[src/rtl/student_fir_sched_pkg.sv]
// Shared types and helpers for the FIR sample sequencer.
package student_fir_sched_pkg;

  // Sequencer states: wait for work, strobe the FIR, wait for its result.
  typedef enum logic [1:0] {
    IDLE  = 2'd0,
    ISSUE = 2'd1,
    WAIT  = 2'd2
  } sched_state_t;

  // Origin of a sample, carried through to the result tag.
  typedef enum logic {
    SRC_STREAM = 1'b0,
    SRC_SW     = 1'b1
  } sched_src_t;

  localparam int DROP_CNT_W = 16;

  // Increment that sticks at all-ones instead of wrapping.
  function automatic logic [DROP_CNT_W-1:0] sat_inc(input logic [DROP_CNT_W-1:0] v);
    return (v == {DROP_CNT_W{1'b1}}) ? v : v + DROP_CNT_W'(1);
  endfunction

endpackage

[src/rtl/student_fir_sched_fifo.sv]
// Small synchronous first-word-fall-through FIFO for the audio stream.
// The head entry is read combinationally so the sequencer can load it on
// the same edge that pops it.
module student_fir_sched_fifo #(
  parameter int WIDTH = 16,
  parameter int DEPTH = 4
) (
  input  logic                         clk_i,
  input  logic                         rst_i,
  input  logic                         push_i,
  input  logic [WIDTH-1:0]             data_i,
  input  logic                         pop_i,
  output logic [WIDTH-1:0]             data_o,
  output logic                         full_o,
  output logic                         empty_o,
  output logic [$clog2(DEPTH+1)-1:0]   level_o
);

  localparam int AW = $clog2(DEPTH);
  localparam int LW = $clog2(DEPTH + 1);

  logic [WIDTH-1:0] r_mem [DEPTH];
  logic [AW-1:0]    r_wr_ptr;
  logic [AW-1:0]    r_rd_ptr;
  logic [LW-1:0]    r_count;
  logic             w_push;
  logic             w_pop;

  assign full_o  = (r_count == LW'(DEPTH));
  assign empty_o = (r_count == '0);
  assign level_o = r_count;
  assign data_o  = r_mem[r_rd_ptr];

  // Requests are qualified here as well, so a push at full or a pop at
  // empty can never corrupt the pointers.
  assign w_push = push_i && !full_o;
  assign w_pop  = pop_i && !empty_o;

  // Storage: contents are only meaningful below the count, so no reset.
  always_ff @(posedge clk_i) begin
    if (w_push) begin
      r_mem[r_wr_ptr] <= data_i;
    end
  end

  // Pointers and occupancy; DEPTH is a power of two so pointers wrap freely.
  always_ff @(posedge clk_i) begin
    if (rst_i) begin
      r_wr_ptr <= '0;
      r_rd_ptr <= '0;
      r_count  <= '0;
    end else begin
      if (w_push) begin
        r_wr_ptr <= r_wr_ptr + AW'(1);
      end
      if (w_pop) begin
        r_rd_ptr <= r_rd_ptr + AW'(1);
      end
      case ({w_push, w_pop})
        2'b10:   r_count <= r_count + LW'(1);
        2'b01:   r_count <= r_count - LW'(1);
        default: r_count <= r_count;
      endcase
    end
  end

endmodule

[src/rtl/student_fir_sched.sv]
// Sequencer in front of the FIR: merges a buffered sample stream with a
// software-injected sample slot, strobes one sample at a time into the FIR,
// waits (bounded) for the result and holds it on a valid/ready output.
module student_fir_sched
  import student_fir_sched_pkg::*;
#(
  parameter int DATA_SIZE         = 16,
  parameter int DATA_SIZE_FIR_OUT = 24,
  parameter int FIFO_DEPTH        = 4,
  parameter int TIMEOUT_CYCLES    = 2048
) (
  input  logic                               clk_i,
  input  logic                               rst_i,
  input  logic                               en_i,
  input  logic                               clr_i,
  input  logic [DATA_SIZE-1:0]               s_sample_i,
  input  logic                               s_valid_i,
  output logic                               s_ready_o,
  input  logic [DATA_SIZE-1:0]               sw_sample_i,
  input  logic                               sw_req_i,
  output logic                               sw_pending_o,
  output logic                               fir_strobe_o,
  output logic [DATA_SIZE-1:0]               fir_sample_o,
  input  logic                               fir_valid_i,
  input  logic [DATA_SIZE_FIR_OUT-1:0]       fir_y_i,
  output logic [DATA_SIZE_FIR_OUT-1:0]       m_y_o,
  output logic                               m_src_o,
  output logic                               m_valid_o,
  input  logic                               m_ready_i,
  output logic [$clog2(FIFO_DEPTH+1)-1:0]    fifo_level_o,
  output logic                               busy_o,
  output logic                               timeout_o,
  output logic [DROP_CNT_W-1:0]              drop_cnt_o
);

  localparam int CNT_W = $clog2(TIMEOUT_CYCLES);

  sched_state_t                   r_state;
  sched_state_t                   w_state_next;
  sched_src_t                     r_src;
  sched_src_t                     r_m_src;
  logic                           r_ready_en;
  logic                           r_sw_pending;
  logic [DATA_SIZE-1:0]           r_sw_sample;
  logic [DROP_CNT_W-1:0]          r_drop_cnt;
  logic                           r_timeout;
  logic [DATA_SIZE-1:0]           r_fir_sample;
  logic [CNT_W-1:0]               r_wait_cnt;
  logic [DATA_SIZE_FIR_OUT-1:0]   r_m_y;
  logic                           r_m_valid;

  logic                           w_fifo_full;
  logic                           w_fifo_empty;
  logic [DATA_SIZE-1:0]           w_fifo_data;
  logic [$clog2(FIFO_DEPTH+1)-1:0] w_fifo_level;
  logic                           w_push;
  logic                           w_pop;
  logic                           w_issue;
  logic                           w_sel_sw;
  logic                           w_sw_issue;
  logic                           w_capture;
  logic                           w_timeout;
  logic                           w_drop;

  // ---------------------------------------------------------------------
  // Stream buffer
  // ---------------------------------------------------------------------
  // s_ready_o is held low while in reset and for the first edge after it,
  // and otherwise only reflects registered FIFO state.
  assign s_ready_o = r_ready_en && !w_fifo_full;
  assign w_push    = s_valid_i && s_ready_o;
  assign w_pop     = w_issue && !w_sel_sw;

  student_fir_sched_fifo #(
    .WIDTH (DATA_SIZE),
    .DEPTH (FIFO_DEPTH)
  ) u_fifo (
    .clk_i   (clk_i),
    .rst_i   (rst_i),
    .push_i  (w_push),
    .data_i  (s_sample_i),
    .pop_i   (w_pop),
    .data_o  (w_fifo_data),
    .full_o  (w_fifo_full),
    .empty_o (w_fifo_empty),
    .level_o (w_fifo_level)
  );

  // Stream-accept enable, released one edge after reset deasserts.
  always_ff @(posedge clk_i) begin
    if (rst_i) begin
      r_ready_en <= 1'b0;
    end else begin
      r_ready_en <= 1'b1;
    end
  end

  // ---------------------------------------------------------------------
  // Arbitration: software wins unless it also won last time and stream
  // data is waiting, which makes the two sources alternate under load.
  // ---------------------------------------------------------------------
  assign w_sel_sw   = r_sw_pending && !((r_src == SRC_SW) && !w_fifo_empty);
  assign w_sw_issue = w_issue && w_sel_sw;
  // A new request only counts as a drop if it replaces a sample that is
  // not being issued on this very edge.
  assign w_drop     = sw_req_i && r_sw_pending && !w_sw_issue;

  // ---------------------------------------------------------------------
  // FSM
  // ---------------------------------------------------------------------
  // State register.
  always_ff @(posedge clk_i) begin
    if (rst_i) begin
      r_state <= IDLE;
    end else begin
      r_state <= w_state_next;
    end
  end

  // Next state and the single-cycle decision strobes.
  always_comb begin
    w_state_next = r_state;
    w_issue      = 1'b0;
    w_capture    = 1'b0;
    w_timeout    = 1'b0;
    case (r_state)
      IDLE: begin
        // An unconsumed result blocks issue, so it can never be overwritten.
        if (en_i && (r_sw_pending || !w_fifo_empty) && (!r_m_valid || m_ready_i)) begin
          w_issue      = 1'b1;
          w_state_next = ISSUE;
        end
      end
      ISSUE: begin
        w_state_next = WAIT;
      end
      WAIT: begin
        if (fir_valid_i) begin
          w_capture    = 1'b1;
          w_state_next = IDLE;
        end else if (r_wait_cnt == CNT_W'(TIMEOUT_CYCLES - 1)) begin
          w_timeout    = 1'b1;
          w_state_next = IDLE;
        end
      end
      default: begin
        w_state_next = IDLE;
      end
    endcase
  end

  assign fir_strobe_o = (r_state == ISSUE);
  assign busy_o       = (r_state != IDLE);

  // Sample and source selected on the issue edge; both hold until the next issue.
  always_ff @(posedge clk_i) begin
    if (rst_i) begin
      r_fir_sample <= '0;
      r_src        <= SRC_STREAM;
    end else if (w_issue) begin
      r_fir_sample <= w_sel_sw ? r_sw_sample : w_fifo_data;
      r_src        <= w_sel_sw ? SRC_SW : SRC_STREAM;
    end
  end

  // WAIT-cycle counter: cleared while strobing, counts every WAIT cycle.
  always_ff @(posedge clk_i) begin
    if (rst_i) begin
      r_wait_cnt <= '0;
    end else if (r_state == WAIT) begin
      r_wait_cnt <= r_wait_cnt + CNT_W'(1);
    end else begin
      r_wait_cnt <= '0;
    end
  end

  // ---------------------------------------------------------------------
  // Software slot and drop counter
  // ---------------------------------------------------------------------
  // A request always lands in the slot; issuing only empties it when no
  // new request arrives on the same edge.
  always_ff @(posedge clk_i) begin
    if (rst_i) begin
      r_sw_pending <= 1'b0;
      r_sw_sample  <= '0;
    end else if (sw_req_i) begin
      r_sw_pending <= 1'b1;
      r_sw_sample  <= sw_sample_i;
    end else if (w_sw_issue) begin
      r_sw_pending <= 1'b0;
    end
  end

  // Saturating drop count; a simultaneous drop beats a clear.
  always_ff @(posedge clk_i) begin
    if (rst_i) begin
      r_drop_cnt <= '0;
    end else if (w_drop) begin
      r_drop_cnt <= sat_inc(r_drop_cnt);
    end else if (clr_i) begin
      r_drop_cnt <= '0;
    end
  end

  // Sticky timeout flag; a simultaneous timeout beats a clear.
  always_ff @(posedge clk_i) begin
    if (rst_i) begin
      r_timeout <= 1'b0;
    end else if (w_timeout) begin
      r_timeout <= 1'b1;
    end else if (clr_i) begin
      r_timeout <= 1'b0;
    end
  end

  // ---------------------------------------------------------------------
  // Result register
  // ---------------------------------------------------------------------
  // Capture the FIR result with its tag and hold it until accepted.
  always_ff @(posedge clk_i) begin
    if (rst_i) begin
      r_m_y     <= '0;
      r_m_src   <= SRC_STREAM;
      r_m_valid <= 1'b0;
    end else if (w_capture) begin
      r_m_y     <= fir_y_i;
      r_m_src   <= r_src;
      r_m_valid <= 1'b1;
    end else if (r_m_valid && m_ready_i) begin
      r_m_valid <= 1'b0;
    end
  end

  assign sw_pending_o = r_sw_pending;
  assign fir_sample_o = r_fir_sample;
  assign m_y_o        = r_m_y;
  assign m_src_o      = r_m_src;
  assign m_valid_o    = r_m_valid;
  assign fifo_level_o = w_fifo_level;
  assign timeout_o    = r_timeout;
  assign drop_cnt_o   = r_drop_cnt;

endmodule

[config.mk]
export PLATFORM = ihp-sg13g2
export DESIGN_NAME = student_fir_sched
export DESIGN_NICKNAME = d
export VERILOG_FILES = /design/src/rtl/student_fir_sched_pkg.sv /design/src/rtl/student_fir_sched_fifo.sv /design/src/rtl/student_fir_sched.sv
export SDC_FILE = /design/constraint.sdc
export NUM_CORES = 1
export LEC_CHECK = 0
export CORE_AREA = 24 24 180 183
export DETAILED_ROUTE_END_ITERATION = 10
export DIE_AREA = 0 0 204 207
export DONT_BUFFER_PORTS = 1
export PLACE_DENSITY = 0.75
export SETUP_SLACK_MARGIN = 0.1
export SLEW_MARGIN = 25
export SYNTH_ARGS = -nofsm -noshare
export SYNTH_HDL_FRONTEND = slang
export SYNTH_SLANG_ARGS = --single-unit
[constraint.sdc]
create_clock -name clk_i -period 3.4 [get_ports clk_i]
set_input_delay 0.68 -clock clk_i [delete_from_list [all_inputs] [get_ports clk_i]]
set_output_delay 0.68 -clock clk_i [all_outputs]
set_load 0.1 [all_outputs]
# --- Word level (Yosys, flattened, before mapping) ---
# Memories as Yosys holds them, arrays and structs flattened. A register that Yosys moved wholly into a read port is not among the register bits.
# Index checks and enable logic that the tools add are counted.
word_totals:
  regBits: 98
  latch_bits: 0
  ram_bits: 64
  romBits: 0
  out_inout_bits: 66
  elab_cells: 93
  n_memories: 1
memory_table:
  columns: ["name", "depth", "width", "rd", "rd_clocked_by_memory_dff", "wr", "line", "text"]
  rows:
  - ["u_fifo.r_mem", 4, 16, 1, 1, 1, "student_fir_sched_fifo.sv:22", "logic [WIDTH-1:0] r_mem [DEPTH];"]
classes:
  add_sub_neg: 6
  mul: 0
  div_mod_pow: 0
  order_cmp: 0
  n_eq_ne: 10
  shifts: 0
  mux: 28
  bitwise_logic: 1
  reduce_logical: 32
ops:
  columns: ["operator", "count"]
  rows:
  - ["$mux W16", 4]
  - ["$mux W1", 17]
  - ["$add A16 B1 Y16 const B", 1]
  - ["$eq A16 B16 Y1 const B", 1]
  - ["$logic_and A1 B1 Y1", 13]
  - ["$reduce_bool A2 Y1", 6]
  - ["$add A11 B1 Y11 const B", 1]
  - ["$eq A11 B11 Y1 const B", 1]
  - ["$mux W2", 5]
  - ["$logic_not A1 Y1", 6]
  - ["$pmux W2 S3", 1]
  - ["$pmux W3 S2", 1]
  - ["$add A2 B1 Y2 const B", 2]
  - ["$eq A2 B1 Y1 const B", 2]
  - ["$eq A2 B2 Y1 const B", 2]
  - ["$ne A2 B2 Y1 const B", 2]
  - ["$reduce_and A2 Y1", 2]
  - ["$add A3 B1 Y3 const B", 1]
  - ["$eq A3 B3 Y1 const B", 1]
  - ["$logic_not A3 Y1", 1]
  - ["$ne A3 B3 Y1 const B", 1]
  - ["$sub A3 B1 Y3 const B", 1]
  - ["$logic_not A2 Y1", 1]
  - ["$logic_or A1 B1 Y1", 2]
  - ["2 further kinds", 2]

# --- Depth between registers and ports, before layout ---
# Gate-level depths: netlist (run 1).
logic_depth:
  ltp_word: 12
  ltp_mapped: 9

# --- Cells and area by module ---
# Synthesis (run 1) repeated with hierarchy kept, for this count alone.
unflattened:
  hier_cells: 665
  hier_area_um2: 13798.5
by_module_without_submodules:
  columns: ["module", "n_inst", "cells_each", "area_each_um2", "seq_area_each_um2"]
  rows:
  - ["student_fir_sched", 1, 455, 7776.5, 4458.0]
  - ["student_fir_sched_fifo", 1, 210, 6022.0, 3576.2]

# --- Least setup slack after synthesis (run 1) ---
# No wires, ideal clock.
synth_timing:
  kind: "register to register"
  from: "register u_fifo.r_count[0], in the netlist u_fifo.level_o[0]"
  to: "memory u_fifo.r_mem[0][10]"
  setup_time_ns: 0.122
  arrival_time_ns: 2.167
  setup_slack_ns: 1.111
  stages_incl_launch_ff: 9
  n_path_buf: 3
  period_less_slack_ns: 2.289
  path_cell_list: "dfrbpq_1 buf_8 nor2_1 a21oi_1 nand2_1 nor3_1 buf_4 buf_8 mux2_1"
synth_between:
  elab_chain_cells: 7
synth_lines:
  columns: ["item", "line", "text"]
  rows:
  - ["from (decl)", "student_fir_sched_fifo.sv:25", "logic [LW-1:0] r_count;"]
  - ["from (signal assigned)", "student_fir_sched_fifo.sv:60", "2'b10: r_count <= r_count + LW'(1);"]
  - ["from (signal assigned)", "student_fir_sched_fifo.sv:61", "2'b01: r_count <= r_count - LW'(1);"]
  - ["from (signal assigned)", "student_fir_sched_fifo.sv:62", "default: r_count <= r_count;"]
  - ["$eq A3 B3 Y1", "student_fir_sched_fifo.sv:29", "assign full_o = (r_count == LW'(DEPTH));"]
  - ["$logic_not A1 Y1", "student_fir_sched.sv:70", "assign s_ready_o = r_ready_en && !w_fifo_full;"]
  - ["$logic_and A1 B1 Y1", "student_fir_sched.sv:70", null]
  - ["net s_ready_o", "student_fir_sched.sv:18", "output logic s_ready_o,"]
  - ["$logic_and A1 B1 Y1", "student_fir_sched.sv:71", "assign w_push = s_valid_i && s_ready_o;"]
  - ["$logic_and A1 B1 Y1", "student_fir_sched_fifo.sv:36", "assign w_push = push_i && !full_o;"]
  - ["$mux W1", "student_fir_sched_fifo.sv:41", "if (w_push) begin"]
  - ["$mux W1 (not written as such)", "student_fir_sched_fifo.sv:42", "r_mem[r_wr_ptr] <= data_i;"]
  - ["to (decl)", "student_fir_sched_fifo.sv:22", null]
# The timed path passes the listed nets, and every way through them passes these cells.

# --- Final worst setup path (run 1) ---
layout_timing:
  from: "register u_fifo.r_count[0], in the netlist u_fifo.level_o[0]"
  to: "output port s_ready_o"
layout_between:
  elab_chain_cells: 3
layout_lines:
  columns: ["item", "line"]
  rows:
  - ["$eq A3 B3 Y1", "student_fir_sched_fifo.sv:29"]
  - ["$logic_not A1 Y1", "student_fir_sched.sv:70"]
  - ["$logic_and A1 B1 Y1", "student_fir_sched.sv:70"]
  - ["to (decl)", "student_fir_sched.sv:18"]
# No other way between the ends.

==> impl_metrics.json, run 1 <==
{
  "outcome": "complete, but fails checks",
  "violations": "max-fanout violations",
  "peakVddDrop_mv": 8.16,
  "leakagePower_nw": 613,
  "synth_top_area_share_pct": 59.1,
  "cts-root-buf": "buf_8",
  "grt-ovfl-total": 0,
  "syn-instance-count": 652,
  "post_drt_wl_per_cell_um": 28.5,
  "clock-skew-final_ps": 6.18,
  "drive_gt1_share_pct": 6.57,
  "metal2_usage_pct": 19.7,
  "vias": 4964,
  "ant_nets": 0,
  "synth_area_per_cell_um2": 20.9,
  "vias_per_cell": 5.82,
  "holdWs_ps": 295,
  "grt_pass1_wl_um": 36900,
  "path_class": "reg -> out",
  "netlist_top_cells_area": "dfrbpq_1, mux2_1, nand2_1, a21oi_1, mux4_1",
  "layout_common_cells": "dfrbpq_1, tiehi, nand2_1",
  "swShare_pct": 18.0,
  "grtUsageTotal_pct": 7.68,
  "combinationalPowerShare_pct": 6.5,
  "p_int_mw": 4.48,
  "area_growth_pct": 17.6,
  "firstDrtPassIters": 4,
  "cp-start-kind": "flop",
  "cts_setup_buffers": 0,
  "final_nets": 915,
  "io_buffers": 0,
  "ctsResizeCount": 0,
  "first_global_vias": 5127,
  "required_ps": 2720,
  "drv_fanout": 1,
  "htree_num_levels": 5,
  "tap_cells": 0,
  "cts_hold_buffers": 0,
  "slew_viol_final": 0,
  "clock_sinks": 164,
  "die_area_um2": 42200,
  "insertion_delay_ps": 370,
  "drcViolationCount": 0,
  "p_switching_mw": 0.980,
  "numCtsBuffers": 49,
  "synth-seq-cells": 164,
  "die-height_um": 207,
  "synth_top_cell_by_area": "dfrbpq_1",
  "critical_path.max_stage_delay_ps": 540,
  "path_cells": "nor2_1 > a21oi_1 > buf_1",
  "endpoint_kind": "primary output",
  "ys_warn_count": 1,
  "core_area_um2": 24200,
  "drv.max_cap_violation_count": 0,
  "post-route-period-util_pct": 67.3,
  "metal3_usage_pct": 11.9,
  "hold_violations": 0,
  "fp-row-count": 41,
  "cp.arrival_ps": 1610,
  "max_slew_margin_pct": 62.5,
  "synth_area_um2": 13600,
  "ys_seq_area_share_pct": 59.1,
  "diodes": 0,
  "clock_power_share_pct": 36.9,
  "grt_max_degree": 77,
  "clkTransAtPathRegs_ps": 20,
  "setup_viol": 0,
  "clock.fmax_mhz": 437,
  "die_w_um": 204,
  "hold_path_class": "reg -> reg",
  "power_density_nw_per_um2": 341,
  "fin_crit_ps": 2290,
  "hpwl_um": 18700,
  "slowest_stage": "dfrbpq_1",
  "cts_tree": "done",
  "globalplace.congestion": 0.587,
  "wl_um": 24300,
  "clockBufferDepth": 3,
  "ys_types": 34,
  "antenna_found_initial": 0,
  "cp_max_fo": 8,
  "grtUsagemetal4_pct": 0,
  "ioPinCount": 130,
  "fin_setup_tns_ps": 0,
  "worstMarginPinSlew_ps": 941,
  "drtIter0Drc": 232,
  "pwr-share-seq_pct": 56.7,
  "rsz0062_at_grt": "false",
  "start_util_pct": 56.2,
  "busiest_layer": "Metal2"
}
## power by group through the flow
stage | Sequential [mW] | Clock, mW | Combinational [mW]
6_report | 3.09 | 2.01 | 0.352
5_1_grt | 3.11 | 2.12 | 0.386
4_1_cts | 3.10 | 2.03 | 0.351
3_5_place_dp | 3.12 | 0 | 0.348
3_3_place_gp | 3.11 | 0 | 0.339
2_1_floorplan | 3.07 | 0 | 0.324
## layout make-up
class / count / area [um^2]
multi-input cells: 429 / 4950
inverters: 12 / 65.3
repair buffers: 31 / 225
clock inverters: 4 / 21.8
clock buffers: 49 / 1500
flip-flops and latches: 164 / 8030
fillers: 1113 / 8180
tie cells: 164 / 1190
## worst paths after layout
check / startpoint / to / slack (ps) / cells past startpoint
worst max-delay path: u_fifo.level_o[0]$_SDFFE_PP0P_ / s_ready_o / 1110 / 3
worst min-delay path: r_sw_sample[11]$_SDFFE_PP0P_ / fir_sample_o[11]$_SDFFE_PP0P_ / 300 / 2
worst max register to register: u_fifo.level_o[0]$_SDFFE_PP0P_ / u_fifo.r_mem[2][8]$_DFFE_PP_ / 1130 / 7
worst min register to register: r_sw_sample[11]$_SDFFE_PP0P_ / fir_sample_o[11]$_SDFFE_PP0P_ / 300 / 2
## worst max-delay path, delay by kind of cell (launching register included)
| family | cells | cell delay (ps) |
|---|---|---|
| compound gates | 1 | 120 |
| buf+inv | 1 | 410 |
| flops | 1 | 540 |
| simple gates | 1 | 160 |
## flip-flops by register name (all words and copies together) (netlist names), 2 cells and up, named ones only
register         cells
drop_cnt_o          16
fir_sample_o        16
m_y_o               24
r_state              2
r_sw_sample         16
r_wait_cnt          11
u_fifo.level_o       3
u_fifo.r_mem        64
u_fifo.r_rd_ptr      2
u_fifo.r_wr_ptr      2
## metal layers
metal	part of all wire, %	wire length (um)
Metal2	55	13300
Metal3	44	10600
Metal4	1.5	373
Metal5	0	0
## cell families after synthesis
kind of cell / Yosys count / share of synthesized area (%)
AO/OA/AOI/OAI: 114 / 8.12
XOR/XNOR: 18 / 1.92
buffers and inverters: 58 / 4.44
flip-flops: 164 / 59.1
multiplexers: 84 / 13.6
other: 1 / 0.0534
AND/OR/NAND/NOR: 213 / 12.8
## per-stage QoR
stage | setup slack (ps) | instances | util (%) | power (mW) | cell area, um^2
finish | 1110 | 853 | 66.2 | 5.46 | 16000
CTS | 1080 | 853 | 66.2 | 5.48 | 16000
detailed placement | 1160 | 800 | 59.8 | 3.46 | 14500
global placement | 1180 | 800 | 59.8 | 3.45 | 14500
global route | 994 | 853 | 66.2 | 5.62 | 16000
floorplan | 1110 | 815 | - | 3.40 | 14800
## synthesized netlist by cell type
cell	count
dfrbpq_1	164
nand2_1	114
a21oi_1	70
mux2_1	68
nor2_1	36
buf_1	21
a22oi_1	18
mux4_1	16
o21ai_1	16
nand4_1	13
inv_1	12
and2_1	11
nand3_1	10
a21o_1	9
buf_2	9
xnor2_1	9
xor2_1	9
buf_4	8
buf_8	8
nand2b_1	5
nor2b_1	5
and3_1	3
nor3_1	3
and2_2	2
nand3b_1	2
nor2_2	2
or4_1	2
a21oi_2	1
and4_1	1
nand2b_2	1
nor3_2	1
nor4_1	1
or3_1	1
tiehi	1
Power figures use the tool's default switching activity.
==> run 2, diff against run 1 <==
--- a/config.mk
+++ b/config.mk
@@ -5,11 +5,12 @@
 export SDC_FILE = /design/constraint.sdc
 export NUM_CORES = 1
 export LEC_CHECK = 0
-export CORE_AREA = 24 24 180 183
+export ABC_AREA = 1
+export CORE_AREA = 24 24 181 184
 export DETAILED_ROUTE_END_ITERATION = 10
-export DIE_AREA = 0 0 204 207
+export DIE_AREA = 0 0 205 208
 export DONT_BUFFER_PORTS = 1
-export PLACE_DENSITY = 0.75
+export PLACE_DENSITY = 0.77
 export SETUP_SLACK_MARGIN = 0.1
 export SLEW_MARGIN = 25
 export SYNTH_ARGS = -nofsm -noshare
==> constraint.sdc (replaced) <==
create_clock -name clk_i -period 1.84 [get_ports clk_i]
set_input_delay 0.368 -clock clk_i [delete_from_list [all_inputs] [get_ports clk_i]]
set_output_delay 0.368 -clock clk_i [all_outputs]
set_load 0.1 [all_outputs]
==> run 2 against run 1 <==
Compared with the run above:
- the flow still finishes with violations (max-fanout violations)
- clock power is 88% higher
- cell count increased by 27%
- combinational power increased by 140%
- critical path type is now reg -> reg
- largest power group unchanged
==> impl_metrics.json, run 2 <==
{
  "regMostFlops": "u_fifo.r_mem",
  "outcome": "complete, but fails checks",
  "layout_common_cells": "tiehi, dfrbpq_1, a21oi_1",
  "synth_area_per_cell_um2": 16.5,
  "die_area_um2": 42600,
  "htree_num_levels": 5,
  "ys_warn_count": 1,
  "nFillCells": 1168,
  "path_class": "reg -> reg",
  "worstMarginPinSlew_ps": 510,
  "clockBufferDepth": 3,
  "required_ps": 2080,
  "holdWs_ps": 57.4,
  "start_util_pct": 55.0,
  "cp-start-kind": "flop",
  "ys.flop_type": "dfrbpq_1",
  "ioPinCount": 130,
  "synth_top_area_share_pct": 60.0,
  "busiest_layer": "Metal2",
  "cp_max_fo": 8,
  "endpoint_kind": "flop",
  "clock.fmax_mhz": 601,
  "synth_area_um2": 13400,
  "hold_path_class": "in -> reg",
  "clock-skew-final_ps": 4.42,
  "area_growth_pct": 23.8,
  "clkTransAtPathRegs_ps": 20,
  "core_area_um2": 24300,
  "final_nets": 1143,
  "cp_top_family": "simple AND/OR/NAND/NOR gates",
  "grtUsageTotal_pct": 8.51,
  "diodes": 0,
  "path_cells": "nand2_2 > nor3_2 > nand4_1 > nor3_2 > nand4_1 > nor3_2 > nand3_1 > nand2_2 > buf_8 > nand3_1 > a21oi_1",
  "post-route-period-util_pct": 90.5,
  "drcViolationCount": 0,
  "first_global_vias": 6218,
  "synthTopCellsByCount": "dfrbpq_1, a21oi_1, nand2_1, o21ai_1, inv_1",
  "largest_reg_flops": 64,
  "firstDrtPassIters": 5,
  "drv_fanout": 1,
  "io_buffers": 0,
  "crit_path_frequent_cell": "nor3_2",
  "setup_viol": 0,
  "rsz0062_at_grt": "true",
  "die-height_um": 208,
  "slew_viol_final": 0,
  "metal2_usage_pct": 21.5,
  "fin_crit_ps": 1660,
  "synth_top_cell_by_area": "dfrbpq_1",
  "drive_gt1_share_pct": 6.91,
  "metal3_usage_pct": 13.5,
  "ant_nets": 0,
  "globalplace.congestion": 0.599,
  "ys_seq_area_share_pct": 60.0,
  "antenna_found_initial": 0,
  "drtIter0Drc": 349,
  "grtUsagemetal4_pct": 0,
  "multi_input_area_um2": 4440,
  "post_drt_wl_per_cell_um": 25.0,
  "power_density_nw_per_um2": 631,
  "power_mw": 10.5,
  "violations": "max-fanout violations",
  "hold_violations": 0,
  "vias": 6048,
  "insertion_delay_ps": 370,
  "critical_path.max_stage_delay_ps": 190,
  "cts_tree": "done",
  "mostFrequentLayoutCell": "tiehi",
  "wl_um": 27200,
  "fp-row-count": 41,
  "clock_sinks": 164,
  "cts-root-buf": "buf_8",
  "tap_cells": 0,
  "leakagePower_nw": 579,
  "slowest_stage": "nand4_1",
  "cts_hold_buffers": 0,
  "grt_pass1_wl_um": 41500,
  "synth-seq-cells": 164,
  "hpwl_um": 20700,
  "ff_latch_area_um2": 8050,
  "max_slew_margin_pct": 79.7,
  "cp_num_buf_inv": 1,
  "cp.arrival_ps": 1910,
  "grt-ovfl-total": 0,
  "die_w_um": 205,
  "netlist_top_cells_area": "dfrbpq_1, a21oi_1, o21ai_1, nand2_1, inv_1",
  "drv.max_cap_violation_count": 0,
  "yosysMostFrequentCell": "dfrbpq_1",
  "ys_types": 26,
  "peakVddDrop_mv": 6.74,
  "syn-instance-count": 812,
  "numCtsBuffers": 49,
  "grt_max_degree": 47,
  "vias_per_cell": 5.57
}
## run 2: cell type report
cell class | instances | share of cell area [%]
flip-flops and latches | 164 | 48.6
multi-input cells | 499 | 26.8
clock buffers | 53 | 9.25
tie cells | 164 | 7.18
repair buffers | 104 | 4.90
inverters | 97 | 3.20
clock inverters | 4 | 0.131
## run 2: kinds of logic after synthesis
family | share of synthesized area, %
other | 0.0542
buffers and inverters | 6.94
flip-flops | 60.0
AO/OA/AOI/OAI | 17.8
AND/OR/NAND/NOR | 14.7
XOR/XNOR | 0.434
## run 2: per-layer routing
layer   vias to the layer above  routed length (um)
Metal1                     3221                   -
Metal2                     2735               14600
Metal3                       92               11900
Metal4                        0                 622
Metal5                        -                   0
## run 2: path summary, 6_finish.rpt
path                                   start                    endpoint  slack [ps]  cells past startpoint
hold reg to reg     r_wait_cnt[0]$_SDFF_PP0_    r_wait_cnt[0]$_SDFF_PP0_         270                      1
setup / recovery  drop_cnt_o[0]$_SDFFE_PP0P_  drop_cnt_o[6]$_SDFFE_PP0P_         180                     11
setup reg to reg  drop_cnt_o[0]$_SDFFE_PP0P_  drop_cnt_o[6]$_SDFFE_PP0P_         180                     11
hold / removal                         rst_i     r_state[1]$_SDFFE_PP0P_          60                      1
## run 2: power by group
group,internal (mW),switching [mW],total [mW]
clock network,2.61,1.16,3.77
registers,5.45,0.411,5.86
logic,0.266,0.565,0.830
## run 2: repair_timing
action / 4_1_cts / 5_1_grt
resized for setup: 0 / 8
setup buffers: 0 / 10
endpoints found under the setup margin: 0 / 10
## run 2: worst register-to-register path, stage by stage, from the launching register on
cell and delay [ps]:
dfrbpq_2 180, nand2_2 80, nor3_2 140, nand4_1 190, nor3_2 140, nand4_1 190, nor3_2 160, nand3_1 120
nand2_2 70, buf_8 90, nand3_1 80, a21oi_1 100
## run 2: metrics by stage
stage                     utilization [%]  worst slack (ps)  cell area (um^2)  setup TNS, ps  std cells
after floorplan                         -             -15.7             14600           -144        975
after global placement               61.3               260             14900              0       1018
after detailed placement             61.3               165             14900              0       1018
after CTS                            67.6               139             16500              0       1075
after global routing                 68.1              49.2             16600              0       1085
final                                68.1               176             16600              0       1085
==> run 3, diff against run 2 <==
--- a/config.mk
+++ b/config.mk
@@ -5,12 +5,11 @@
 export SDC_FILE = /design/constraint.sdc
 export NUM_CORES = 1
 export LEC_CHECK = 0
-export ABC_AREA = 1
 export CORE_AREA = 24 24 181 184
 export DETAILED_ROUTE_END_ITERATION = 10
 export DIE_AREA = 0 0 205 208
 export DONT_BUFFER_PORTS = 1
-export PLACE_DENSITY = 0.77
+export PLACE_DENSITY = 0.78
 export SETUP_SLACK_MARGIN = 0.1
 export SLEW_MARGIN = 25
 export SYNTH_ARGS = -nofsm -noshare
==> run 3 against run 2 <==
Compared with the run above:
- flip-flop and latch count unchanged
- critical endpoint is now drop_cnt_o[1]$_SDFFE_PP0P_
- critical path depth decreased by 4
- utilization decreased by 1.6 points
- largest cell class unchanged
- the flow still finishes with violations (max-fanout violations)
- fmax up 12%
- cell count decreased by 19%
- design area is 2.3% lower
- clock power about the same
- combinational power decreased by 13%
- die area unchanged
- sequential power fell by 3%
- power decreased by 3.3%
==> impl_metrics.json, run 3 (same netlist as run 1, synthesis figures left out) <==
{
  "outcome": "complete, but fails checks",
  "violations": "max-fanout violations",
  "clock-skew-final_ps": 6.43,
  "worstRegToRegCells": 7,
  "hold_path_end": "m_y_o[18]$_SDFFE_PP0P_",
  "numCtsBuffers": 49,
  "htree_num_levels": 5,
  "setup_viol": 0,
  "area_growth_pct": 19.1,
  "die_w_um": 205,
  "r2r_slack_ps": 350,
  "clock.fmax_mhz": 672,
  "max_slew_margin_pct": 77.9,
  "rsz0062_at_grt": "false",
  "die_area_um2": 42600,
  "globalplace.congestion": 0.591,
  "final_nets": 940,
  "cts_setup_buffers": 0,
  "clock_sinks": 164,
  "core_area_um2": 24300,
  "required_ps": 2090,
  "cts_tree": "done",
  "worstMarginPinSlew_ps": 554,
  "vias_per_cell": 5.85,
  "reg2reg_to": "drop_cnt_o[1]$_SDFFE_PP0P_",
  "pwr-share-seq_pct": 55.9,
  "crit_path_frequent_cell": "nand4_1",
  "mostFrequentLayoutCell": "tiehi",
  "regMostFlops": "u_fifo.r_mem",
  "cp.arrival_ps": 1740,
  "layout_common_cells": "tiehi, dfrbpq_1, nand2_1",
  "slew_viol_final": 0,
  "metal4_length_um": 514,
  "placed_cells": 825,
  "cp-start-kind": "flop",
  "hpwl_um": 19000,
  "grt_pass1_wl_um": 37900,
  "antenna_found_initial": 0,
  "busiest_layer": "Metal2",
  "clock_power_share_pct": 36.9,
  "largest_reg_flops": 64,
  "insertion_delay_ps": 370,
  "drv_fanout": 1,
  "clkTransAtPathRegs_ps": 30,
  "cts_hold_buffers": 0,
  "hold_violations": 0,
  "drv.max_cap_violation_count": 0,
  "tap_cells": 0,
  "ant_nets": 0,
  "p_switching_mw": 1.83,
  "combinationalPowerShare_pct": 7.2,
  "start_util_pct": 55.9,
  "r2r_start": "drop_cnt_o[3]$_SDFFE_PP0P_",
  "fp-row-count": 41,
  "slowest_stage": "nand4_1",
  "post_drt_wl_per_cell_um": 28.4,
  "critical_path.max_stage_delay_ps": 300,
  "cp_top_family": "simple AND/OR/NAND/NOR gates",
  "whs_path_depth": 1,
  "drtIter0Drc": 266,
  "ctsResizeCount": 0,
  "peakVddDrop_mv": 12.0,
  "post-route-period-util_pct": 80.9,
  "firstDrtPassIters": 4,
  "first_global_vias": 5298,
  "wl_um": 24900,
  "hold_path_class": "in -> reg",
  "min_from": "rst_i",
  "metal3_usage_pct": 12.2,
  "die-height_um": 208,
  "clockBufferDepth": 3,
  "cp_num_buf_inv": 1,
  "p_int_mw": 8.29,
  "drt-metal2-wl_um": 13400,
  "grt_max_degree": 77,
  "grtUsagemetal4_pct": 0,
  "diodes": 0,
  "drive_gt1_share_pct": 6.71,
  "cts-root-buf": "buf_8",
  "path_class": "reg -> reg",
  "dr_wl_metal3_um": 11000,
  "grtUsageTotal_pct": 7.86,
  "grt-ovfl-total": 0,
  "vias": 5143,
  "metal2_usage_pct": 20.3,
  "leakagePower_nw": 614,
  "path_cells": "nand4_1 > nor3_2 > nand4_1 > buf_1 > nand2_1 > mux2_1 > and2_1",
  "ioPinCount": 130,
  "swShare_pct": 18.1,
  "io_buffers": 0,
  "fin_crit_ps": 1490,
  "endpoint_kind": "flop",
  "drcViolationCount": 0,
  "cp_max_fo": 7,
  "post_layout_nonfiller_instances": 879,
  "power_density_nw_per_um2": 625,
  "fin_setup_tns_ps": 0
}
[run 3: worst max path at each step]
stage                                   start  slack, ps                            end  cells after the start
5_1_grt            drop_cnt_o[3]$_SDFFE_PP0P_        260     drop_cnt_o[1]$_SDFFE_PP0P_                      7
4_1_cts        u_fifo.level_o[1]$_SDFFE_PP0P_        330                      s_ready_o                      3
6_report           drop_cnt_o[3]$_SDFFE_PP0P_        350     drop_cnt_o[1]$_SDFFE_PP0P_                      7
2_1_floorplan  u_fifo.level_o[2]$_SDFFE_PP0P_        100  u_fifo.r_mem[1][10]$_DFFE_PP_                      7
3_5_place_dp                        m_ready_i        340     drop_cnt_o[2]$_SDFFE_PP0P_                      7
3_3_place_gp                        m_ready_i        380     drop_cnt_o[2]$_SDFFE_PP0P_                      7
[run 3: metal layers]
| metal | up-vias | part of all wire (%) |
|---|---|---|
| Metal1 | 2689 | - |
| Metal5 | - | 0 |
| Metal4 | 0 | 2.1 |
| Metal2 | 2356 | 54 |
| Metal3 | 98 | 44 |
[run 3: per-stage QoR]
stage	setup WS [ps]	power [mW]	cell area [um^2]	hold WS, ps	utilization (%)
after floorplan	102	6.28	14800	273	-
after global placement	375	6.39	14700	280	60.3
after detailed placement	342	6.42	14700	288	60.3
after CTS	330	10.2	16200	65.1	66.6
after global routing	262	10.4	16200	55.8	66.6
final	351	10.1	16200	58.6	66.6
[run 3: area by class of cell]
| cell class | instances | area (um^2) |
|---|---|---|
| fillers | 1103 | 8130 |
| flip-flops and latches | 164 | 8040 |
| multi-input cells | 429 | 4960 |
| clock buffers | 50 | 1510 |
| tie cells | 164 | 1190 |
| repair buffers | 56 | 406 |
| inverters | 12 | 65.3 |
| clock inverters | 4 | 21.8 |
[run 3: power by group through the flow]
stage,Sequential [mW],Combinational (mW),Clock (mW)
floorplan,5.68,0.600,0
global placement,5.68,0.702,0
detailed placement,5.70,0.716,0
CTS,5.66,0.723,3.78
global route,5.69,0.787,3.96
finish,5.66,0.724,3.74
